$ cat src/rtl/cla_add_pipe.sv
// cla_add_pipe: pipelined carry-lookahead adder/subtractor built from 4-bit
// lookahead groups. Each stage resolves GPS groups and hands the carry, the
// partial sum and the still-unresolved operand bits to the next stage.
// A single global enable freezes the whole pipe while the output is stalled.
module cla_add_pipe #(
    parameter int WIDTH = 16,
    parameter int GPS   = 2
) (
    input  logic             clk,
    input  logic             rst,
    input  logic             in_valid,
    output logic             in_ready,
    input  logic [WIDTH-1:0] a,
    input  logic [WIDTH-1:0] b,
    input  logic             cin,
    input  logic             sub,
    output logic             out_valid,
    input  logic             out_ready,
    output logic [WIDTH-1:0] sum,
    output logic             cout,
    output logic             ovf,
    output logic             zero
);

    localparam int NG = WIDTH / 4;
    localparam int L  = (NG + GPS - 1) / GPS;

    logic w_en;
    logic r_ovf;
    logic r_zero;

    assign w_en     = !out_valid | out_ready;
    assign in_ready = w_en;

    for (genvar k = 0; k < L; k++) begin : g_stage
        localparam int FIRST = k * GPS;
        localparam int LAST  = ((k + 1) * GPS < NG) ? (k + 1) * GPS : NG;

        logic [WIDTH-1:0] w_aIn;
        logic [WIDTH-1:0] w_bIn;
        logic [WIDTH-1:0] w_sIn;
        logic             w_cIn;
        logic             w_vIn;
        logic [WIDTH-1:0] w_sOut;
        logic             w_cOut;
        logic             w_cMsb;
        logic [3:0]       w_p;
        logic [3:0]       w_g;
        logic [3:0]       w_c;
        logic             w_carry;
        logic             w_grpP;
        logic             w_grpG;

        logic [WIDTH-1:0] r_a;
        logic [WIDTH-1:0] r_b;
        logic [WIDTH-1:0] r_s;
        logic             r_c;
        logic             r_v;

        // The first stage folds subtraction into b' and the forced carry-in;
        // later stages take everything from the previous stage registers.
        if (k == 0) begin : g_in
            assign w_aIn = a;
            assign w_bIn = sub ? ~b : b;
            assign w_sIn = '0;
            assign w_cIn = sub | cin;
            assign w_vIn = in_valid;
        end else begin : g_in
            assign w_aIn = g_stage[k-1].r_a;
            assign w_bIn = g_stage[k-1].r_b;
            assign w_sIn = g_stage[k-1].r_s;
            assign w_cIn = g_stage[k-1].r_c;
            assign w_vIn = g_stage[k-1].r_v;
        end

        // Resolve this stage's groups: full 4-bit lookahead inside each group,
        // then group propagate/generate carries the chain to the next group.
        always_comb begin
            w_sOut  = w_sIn;
            w_carry = w_cIn;
            w_cMsb  = 1'b0;
            w_p     = '0;
            w_g     = '0;
            w_c     = '0;
            w_grpP  = 1'b0;
            w_grpG  = 1'b0;
            for (int grp = FIRST; grp < LAST; grp++) begin
                w_p    = w_aIn[grp*4 +: 4] ^ w_bIn[grp*4 +: 4];
                w_g    = w_aIn[grp*4 +: 4] & w_bIn[grp*4 +: 4];
                w_c[0] = w_carry;
                w_c[1] = w_g[0] | (w_p[0] & w_carry);
                w_c[2] = w_g[1] | (w_p[1] & w_g[0]) | (w_p[1] & w_p[0] & w_carry);
                w_c[3] = w_g[2] | (w_p[2] & w_g[1]) | (w_p[2] & w_p[1] & w_g[0])
                       | (w_p[2] & w_p[1] & w_p[0] & w_carry);
                w_grpP = &w_p;
                w_grpG = w_g[3] | (w_p[3] & w_g[2]) | (w_p[3] & w_p[2] & w_g[1])
                       | (w_p[3] & w_p[2] & w_p[1] & w_g[0]);
                w_sOut[grp*4 +: 4] = w_p ^ w_c;
                w_cMsb  = w_c[3];
                w_carry = w_grpG | (w_grpP & w_carry);
            end
            w_cOut = w_carry;
        end

        // Stage registers advance together on the global enable; data only
        // loads for a real operation so idle inputs never disturb the outputs.
        always_ff @(posedge clk) begin
            if (rst) begin
                r_v <= 1'b0;
                r_a <= '0;
                r_b <= '0;
                r_s <= '0;
                r_c <= 1'b0;
            end else if (w_en) begin
                r_v <= w_vIn;
                if (w_vIn) begin
                    r_a <= w_aIn;
                    r_b <= w_bIn;
                    r_s <= w_sOut;
                    r_c <= w_cOut;
                end
            end
        end
    end

    // Flags are formed as the last group resolves, alongside its carry into the MSB.
    always_ff @(posedge clk) begin
        if (rst) begin
            r_ovf  <= 1'b0;
            r_zero <= 1'b0;
        end else if (w_en && g_stage[L-1].w_vIn) begin
            r_ovf  <= g_stage[L-1].w_cMsb ^ g_stage[L-1].w_cOut;
            r_zero <= (g_stage[L-1].w_sOut == '0);
        end
    end

    assign sum       = g_stage[L-1].r_s;
    assign cout      = g_stage[L-1].r_c;
    assign out_valid = g_stage[L-1].r_v;
    assign ovf       = r_ovf;
    assign zero      = r_zero;

endmodule

$ cat config.mk
export PLATFORM = ihp-sg13g2
export DESIGN_NAME = cla_add_pipe
export DESIGN_NICKNAME = d
export VERILOG_FILES = /design/src/rtl/cla_add_pipe.sv
export SDC_FILE = /design/constraint.sdc
export NUM_CORES = 1
export LEC_CHECK = 0
export BUFFER_PORTS_ARGS = -buffer_cell sg13g2_buf_4
export CAP_MARGIN = 10
export CORE_ASPECT_RATIO = 1.1
export CORE_MARGIN = 25
export CORE_UTILIZATION = 54
export CTS_CLUSTER_DIAMETER = 40
export DETAILED_ROUTE_END_ITERATION = 12
export GPL_ROUTABILITY_DRIVEN = 0
export MAX_ROUTING_LAYER = Metal4
export PLACE_DENSITY = 0.81
export SLEW_MARGIN = 20
export SYNTH_ARGS = -nofsm -noshare
export SYNTH_HDL_FRONTEND = slang
export SYNTH_SLANG_ARGS = --single-unit
$ cat constraint.sdc
create_clock -name clk -period 3.3 [get_ports clk]
set_clock_uncertainty 0.2 [all_clocks]
set_input_delay 0.495 -clock clk [delete_from_list [all_inputs] [get_ports clk]]
set_output_delay 0.495 -clock clk [all_outputs]
set_load 0.02 [all_outputs]
Word level (Yosys, flattened, before mapping)
Index checks and enable logic that the tools add are counted.

Bits of input ports: 38. Bits in registers: 62.

Mux-type cells: 1. Reduce and logical (&&, ||, !) cells: 9. Bitwise gates (word level): 116.

Operators with widths (number): AND 1 bit (60); bitwise OR 1 bit (42); bitwise XOR 4 bit (8); AND 4 bit (4); logical NOT 16 bit (1); 2-to-1 mux 16 bit (1); NOT 16 bit (1); AND reduction 4 bit (4); AND reduction 2 bit (2); logical AND 1 bit (1); logical NOT 1 bit (1); bitwise XOR 1 bit (1).

Depth between registers and ports, before layout
Gate-level depths: netlist of the first run.

Depth after elaboration: 11. Gate-level depth with buffers: 11. Mapped depth without buffers: 10.

Worst setup path after synthesis of the first run
Ideal clock, no wire load.

Path type: input-to-reg. From: input port a[0]. To: register g_stage[0].r_s[6]. Stages on the path: 11. Library setup time: 128 ps. Data arrival time: 1612 ps. Data required time: 2972 ps. Path slack: 1360 ps. Path through: nand2b_2 > nand2_2 > a221oi_1 > nor3_1 > a221oi_1 > and2_1 > buf_8 > a21oi_2 > a22oi_1 > xor2_1 > a21oi_1.

Longest elaborated chain between the ends: 7. Elaborated cells on any way between the ends: 10. Those cells by class: bitwise: 9; reduce/logical: 1.

Ends and longest elaborated chain: from (decl) (line 13) `input logic [WIDTH-1:0] a,`; bitwise XOR 4 bit / AND 4 bit (equally long branches) (line 88, 89); AND reduction 4 bit / AND 1 bit (equally long branches) (line 95, 97); AND 1 bit / bitwise OR 1 bit (equally long branches) (line 100, 97); bitwise OR 1 bit (*) (line 100) `w_carry = w_grpG | (w_grpP & w_carry);`; AND 1 bit (*) (line 92) `w_c[2] = w_g[1] | (w_p[1] & w_g[0]) | (w_p[1] & w_p[0] & w_carry);`; bitwise OR 1 bit (*) (line 92); bitwise XOR 4 bit (*) (line 98) `w_sOut[grp*4 +: 4] = w_p ^ w_c;`; to (signal assigned) (line 119) `r_s <= w_sOut;`; to (decl) (line 56) `logic [WIDTH-1:0] r_s;`.

Mark *: on every way between the ends. The rest lies on a longest branch, timed or not. A chain may end at the register's enable or synchronous reset.

Worst setup path in the final report of the first run
From: input port sub. To: register g_stage[0].r_s[6].

Longest elaborated chain between the ends: 10. Elaborated cells on any way between the ends: 23. Those cells by class: mux: 1; bitwise: 21; reduce/logical: 1.

Ends and longest elaborated chain: from (decl) (line 16) `input logic sub,`; 2-to-1 mux 16 bit (line 64) `assign w_bIn = sub ? ~b : b;`; bitwise XOR 4 bit / AND 4 bit (equally long branches) (line 88, 89); AND 1 bit, on equally long branches (line 96, 97); bitwise OR 1 bit, or another cell as far along (line 96) `w_grpG = w_g[3] | (w_p[3] & w_g[2]) | (w_p[3] & w_p[2] & w_g[1])`; bitwise OR 1 bit / AND 1 bit (equally long branches) (line 96, 97); bitwise OR 1 bit (line 97) `| (w_p[3] & w_p[2] & w_p[1] & w_g[0]);`; bitwise OR 1 bit (line 100); AND 1 bit (line 92); bitwise OR 1 bit (line 92); bitwise XOR 4 bit (*) (line 98).

Marked as above.

==> flow_metrics.env, run 1 <==
export IMPL_ios=59
export IMPL_core_area_sq_um=9750
export IMPL_die_area_sq_um=22900
export IMPL_drt_iter0_drc=219
export IMPL_yosys_top_cells_area="dfrbpq_1 41%, nand2_1 8.9%, a21oi_1 7.2%"
export IMPL_synthDistinctLibCells=32
export IMPL_ir_drop_mv=1.77
export IMPL_first_global_vias=2840
export IMPL_nNetsFinal=555
export IMPL_htreeDepth=3
export IMPL_synth_top_area_share=0.408
export IMPL_crit_type="primary input to flop"
export IMPL_min_from="zero$_SDFFE_PP0P_"
export IMPL_min_path_cells=2
export IMPL_clkTransAtPathRegs_ps=40
export IMPL_fillers=501
export IMPL_start_util=0.567
export IMPL_postSynthAreaPerCell_sq_um=13.8
export IMPL_grt_max_degree=9
export IMPL_timing_rr_start="g_stage[0].r_a[8]$_SDFFE_PP0P_"
export IMPL_hold_viol=0
export IMPL_design_area_sq_um=6840
export IMPL_hp_class="flop to flop"
export IMPL_antenna_found_initial=0
export IMPL_yosysTopAreaCell="dfrbpq_1"
export IMPL_first_pass_iters=4
export IMPL_die_y_um=156
export IMPL_num_tap_cells=0
export IMPL_viasPerCell=5.48
export IMPL_ys_ff_latch=46
export IMPL_hpwl_mm=8.74
export IMPL_cp_end_kind="flop"
export IMPL_period_minus_slack_ps=2080
export IMPL_arrival_ps=1990
export IMPL_p_total_w=0.00126
export IMPL_synth_seq_area_share=0.408
export IMPL_synthCells=399
export IMPL_cts_inserted_buffers=9
export IMPL_cp_start_kind="primary input"
export IMPL_antenna_cells=0
export IMPL_post_cts_setup_buffers=0
export IMPL_routed_wl_mm=10.5
export IMPL_cp_max_fo=8
export IMPL_outcome="completed"
export IMPL_fanout_violations=0
export IMPL_cts_path_max_buffers=2
export IMPL_cts_hold_buf=0
export IMPL_worst_pin_slew_ps=232
export IMPL_max_freq_mhz=480
export IMPL_power_density_nw_per_um2=184
export IMPL_port_buffers=58
export IMPL_final_core_util=0.702
export IMPL_leakage_nw=216
export IMPL_vias=2831
export IMPL_rows=27
export IMPL_finalSetupViolCount=0
export IMPL_yosysMostFrequentCell="nand2_1"
export IMPL_gr_total_overflow=0
export IMPL_cp_data_required_time_ps=3210
export IMPL_rr_worst_depth=10
export IMPL_postRouteAntennaNets=0
export IMPL_drc=0
export IMPL_place_area_sq_um=6700
export IMPL_rrSetupSlack_ps=1470
export IMPL_yosys_top_cells_count="68 x nand2_1, 51 x nor2_1, 46 x dfrbpq_1"
export IMPL_cts_tree="done"
export IMPL_rsz0062_at_grt="no"
export IMPL_grt_pass1_wl_mm=17.0
export IMPL_drv_cap=0
export IMPL_period_share=0.632
export IMPL_report_final_slew_viol_count=0
export IMPL_min_to="zero$_SDFFE_PP0P_"
export IMPL_drive_above_1_share=0.139
export IMPL_fin_tns_setup_ps=0
export IMPL_syn_cell_area_sq_um=5520
export IMPL_clock_sinks=46
export IMPL_area_growth_pct=23.9
export IMPL_grt_total_usage=0.0887
export IMPL_wire_per_inst_um=20.2
export IMPL_die_w_um=146
export IMPL_max_slew_margin=0.907
export IMPL_root_buffer="buf_4"
export IMPL_ys_warnings_count=1
export IMPL_synth_ff_type="dfrbpq_1"
export IMPL_cts_resized=0
export IMPL_worstSkewPairLatency_ps=230
export IMPL_r2r_end="sum[15]$_SDFFE_PP0P_"
[logic make-up after synthesis]
family | synth area share
compound gates | 0.159
xor+xnor | 0.110
buf+inv | 0.0437
flops | 0.408
other cells | 0.00131
simple gates | 0.277
[routing by layer]
metal   vias to the layer above  wire, um  GRT usage
Metal3                       38      4570     0.0964
Metal1                     1570         -          -
Metal2                     1223      5680      0.167
Metal5                        -         0          -
Metal4                        0       209          0
[cell type report]
type,count,area [sq um],share of cell area
Timing Repair Buffer,81,1010,0.147
Multi-Input combinational cell,318,3020,0.442
Clock buffer,9,131,0.0191
Sequential cell,46,2250,0.329
Inverter,15,83.5,0.0122
Tie cell,46,334,0.0488
Clock inverter,2,10.9,0.00159
[placed cells by master, fill, tap and decap left out]
| cell type | synthesis | final |
|---|---|---|
| a21o_1 | 6 | 6 |
| a21oi_1 | 44 | 44 |
| a21oi_2 | 1 | 1 |
| a221oi_1 | 7 | 7 |
| a22oi_1 | 4 | 4 |
| and2_1 | 7 | 7 |
| and3_1 | 1 | 1 |
| and3_2 | 1 | 1 |
| and4_1 | 1 | 1 |
| buf_1 | 16 | 23 |
| buf_4 | 0 | 67 |
| dfrbpq_1 | 46 | 46 |
| inv_1 | 14 | 16 |
| inv_2 | 1 | 1 |
| nand2_1 | 68 | 68 |
| nand2_2 | 1 | 1 |
| nand2b_1 | 8 | 8 |
| nand2b_2 | 1 | 1 |
| nand3_1 | 5 | 5 |
| nand3b_1 | 2 | 2 |
| nand4_1 | 7 | 7 |
| nor2_1 | 51 | 51 |
| nor2b_1 | 5 | 5 |
| nor3_1 | 22 | 22 |
| nor4_1 | 2 | 2 |
| o21ai_1 | 27 | 27 |
| or2_1 | 3 | 3 |
| or3_1 | 2 | 2 |
| tiehi | 1 | 46 |
| xnor2_1 | 21 | 21 |
| xor2_1 | 21 | 21 |
[critical path, cell delays in order]
cell and delay [ps]:
buf_4 80, buf_1 150, nand2_1 110, a221oi_1 190, nor3_1 90, a221oi_1 230
and2_1 240, a21oi_2 90, a22oi_1 110, xor2_1 130, a21oi_1 70
[worst max-delay path by stage]
stage / to / slack (ps) / start
after floorplan: g_stage[0].r_s[6]$_SDFFE_PP0P_ / 1360 / a[0]
after global placement: g_stage[0].r_s[6]$_SDFFE_PP0P_ / 1080 / sub
after detailed placement: g_stage[0].r_s[6]$_SDFFE_PP0P_ / 1010 / sub
after CTS: g_stage[0].r_s[6]$_SDFFE_PP0P_ / 1260 / sub
after global routing: g_stage[0].r_s[6]$_SDFFE_PP0P_ / 1090 / sub
final: g_stage[0].r_s[6]$_SDFFE_PP0P_ / 1220 / sub
[through the flow]
| stage | std cells | worst slack [ps] | hold slack (ps) |
|---|---|---|---|
| after floorplan | 444 | 1360 | 83.2 |
| after global placement | 506 | 1080 | 85.2 |
| after detailed placement | 506 | 1010 | 89.3 |
| after CTS | 517 | 1260 | 103 |
| after global routing | 517 | 1090 | 122 |
| final | 517 | 1220 | 99.3 |
[registers in the layout (all words and copies together) (netlist names)]
name and count:
cout 1, g_stage.r_a 8, g_stage.r_b 8, g_stage.r_c 1, g_stage.r_s 8, g_stage.r_v 1, out_valid 1, ovf 1
sum 16, zero 1
[report_power, final]
group	internal (W)	switching [W]
sequential	0.000798	0.0000210
combinational	0.000102	0.000120
clock	0.000102	0.000118
total	0.00100	0.000259
Note: power is estimated with default switching activity, not from simulation.
==> run 2, diff against run 1 <==
--- a/config.mk
+++ b/config.mk
@@ -9,12 +9,12 @@
 export CAP_MARGIN = 10
 export CORE_ASPECT_RATIO = 1.1
 export CORE_MARGIN = 25
-export CORE_UTILIZATION = 54
+export CORE_UTILIZATION = 52
 export CTS_CLUSTER_DIAMETER = 40
 export DETAILED_ROUTE_END_ITERATION = 12
 export GPL_ROUTABILITY_DRIVEN = 0
 export MAX_ROUTING_LAYER = Metal4
-export PLACE_DENSITY = 0.81
+export PLACE_DENSITY = 0.82
 export SLEW_MARGIN = 20
 export SYNTH_ARGS = -nofsm -noshare
 export SYNTH_HDL_FRONTEND = slang
==> constraint.sdc (replaced) <==
create_clock -name clk -period 1.8 [get_ports clk]
set_clock_uncertainty 0.2 [all_clocks]
set_input_delay 0.27 -clock clk [delete_from_list [all_inputs] [get_ports clk]]
set_output_delay 0.27 -clock clk [all_outputs]
set_load 0.02 [all_outputs]
==> flow_metrics.env, run 2 (synthesized netlist as in run 1, its figures left out) <==
export IMPL_core_area_sq_um=10300
export IMPL_cts_inserted_buffers=9
export IMPL_cp_data_required_time_ps=1700
export IMPL_sw_frac_of_total=0.207
export IMPL_clock_sinks=46
export IMPL_routed_wl_metal4_um=325
export IMPL_clkTransAtPathRegs_ps=40
export IMPL_htreeDepth=3
export IMPL_ios=59
export IMPL_worstSkewPairLatency_ps=230
export IMPL_vias=2963
export IMPL_ir_drop_mv=3.19
export IMPL_grt_pass1_wl_mm=17.9
export IMPL_p_total_w=0.00234
export IMPL_viasPerCell=5.50
export IMPL_cp_start_kind="flop"
export IMPL_gr_total_overflow=0
export IMPL_rows=28
export IMPL_drv_cap=0
export IMPL_dr_wl_metal3_mm=4.75
export IMPL_pwr_share_comb=0.184
export IMPL_largest_reg_flops=16
export IMPL_period_share=0.974
export IMPL_hold_slack_ps=21.2
export IMPL_port_buffers=58
export IMPL_power_density_nw_per_um2=331
export IMPL_root_buffer="buf_4"
export IMPL_nNetsFinal=577
export IMPL_cts_tree="done"
export IMPL_drc=0
export IMPL_outcome="completed"
export IMPL_period_minus_slack_ps=1750
export IMPL_leakage_nw=238
export IMPL_hpwl_mm=9.13
export IMPL_intPower_w=0.00185
export IMPL_metal2Wirelength_mm=6.04
export IMPL_cts_path_max_buffers=2
export IMPL_drt_iter0_drc=204
export IMPL_rsz0062_at_grt="yes"
export IMPL_drive_above_1_share=0.148
export IMPL_worst_pin_slew_ps=244
export IMPL_switching_power_w=0.000484
export IMPL_fin_ws_ps=47.6
export IMPL_routed_wl_mm=11.1
export IMPL_cp_end_kind="flop"
export IMPL_grt_total_usage=0.0935
export IMPL_seq_power_share=0.642
export IMPL_antenna_cells=0
export IMPL_finalSetupViolCount=0
export IMPL_first_pass_iters=4
export IMPL_wire_per_inst_um=20.6
export IMPL_report_final_slew_viol_count=0
export IMPL_postRouteAntennaNets=0
export IMPL_num_tap_cells=0
export IMPL_start_util=0.536
export IMPL_die_area_sq_um=23400
export IMPL_clockPowerShare=0.174
export IMPL_die_y_um=158
export IMPL_first_global_vias=2999
export IMPL_max_freq_mhz=571
export IMPL_max_slew_margin=0.903
export IMPL_arrival_ps=1650
export IMPL_die_w_um=148
export IMPL_grt_max_degree=9
export IMPL_crit_type="flop to flop"
export IMPL_hp_class="primary input to flop"
export IMPL_dpl_worst_slack_ps=-91.5
export IMPL_fanout_violations=0
export IMPL_area_growth_pct=28.0
export IMPL_layout_common_cells="68 x nand2_1, 67 x buf_4, 51 x nor2_1, 46 x tiehi, 44 x dfrbpq_1"
export IMPL_antenna_found_initial=0
export IMPL_cp_max_fo=5
export IMPL_layout_commonest_cell="nand2_1"
export IMPL_hold_viol=0
-- run 2: critical path: stages, from the launching register on --
cell      delay [ps]
dfrbpq_2         200
o21ai_1          140
a21o_1           180
o21ai_1           80
a22oi_1          150
or2_1            160
nand4_1          120
and3_2           140
xnor2_1          110
nor2_1            60
nor3_1            80
-- run 2: power groups by stage --
stage	registers [W]	clock network [W]	logic [W]
after floorplan	0.00152	0	0.000261
after global placement	0.00152	0	0.000406
after detailed placement	0.00152	0	0.000418
after CTS	0.00150	0.000419	0.000424
after global routing	0.00151	0.000459	0.000480
final	0.00150	0.000406	0.000430
-- run 2: timing repair --
action | 4_1_cts | 5_1_grt
endpoints found under the setup margin | 1 | 4
setup buffers | 1 | 5
pin swaps | 2 | 8
resized for setup | 0 | 4
hold buffers | 2 | 2
endpoints found under the hold margin | 4 | 2
-- run 2: cell type report --
class / instances / area (sq um)
fill: 547 / 3240
multi-input combinational: 318 / 3030
sequential: 46 / 2260
timing repair buffer: 103 / 1230
tie: 46 / 334
clock buffer: 9 / 131
inverter: 15 / 83.5
clock inverter: 2 / 10.9
-- run 2: stage by stage --
stage	TNS [ps]	instances	area [sq um]	utilization
3_3_place_gp	-69.8	518	6810	0.660
4_1_cts	0	532	6990	0.678
6_report	0	539	7070	0.686
3_5_place_dp	-281	518	6810	0.660
2_1_floorplan	0	444	5850	-
5_1_grt	-124	539	7070	0.686
-- run 2: final timing paths --
path,from,endpoint,slack (ps),depth (start not counted)
min,a[10],g_stage[0].r_a[10]$_SDFFE_PP0P_,20,3
min reg2reg,zero$_SDFFE_PP0P_,zero$_SDFFE_PP0P_,100,2
max,g_stage[0].r_b[8]$_SDFFE_PP0P_,sum[15]$_SDFFE_PP0P_,50,10
max reg2reg,g_stage[0].r_b[8]$_SDFFE_PP0P_,sum[15]$_SDFFE_PP0P_,50,10
-- run 2: metal layers --
layer / track usage / share of wire
Metal4: 0 / 0.029
Metal3: 0.0983 / 0.43
Metal5: - / 0
Metal2: 0.180 / 0.54
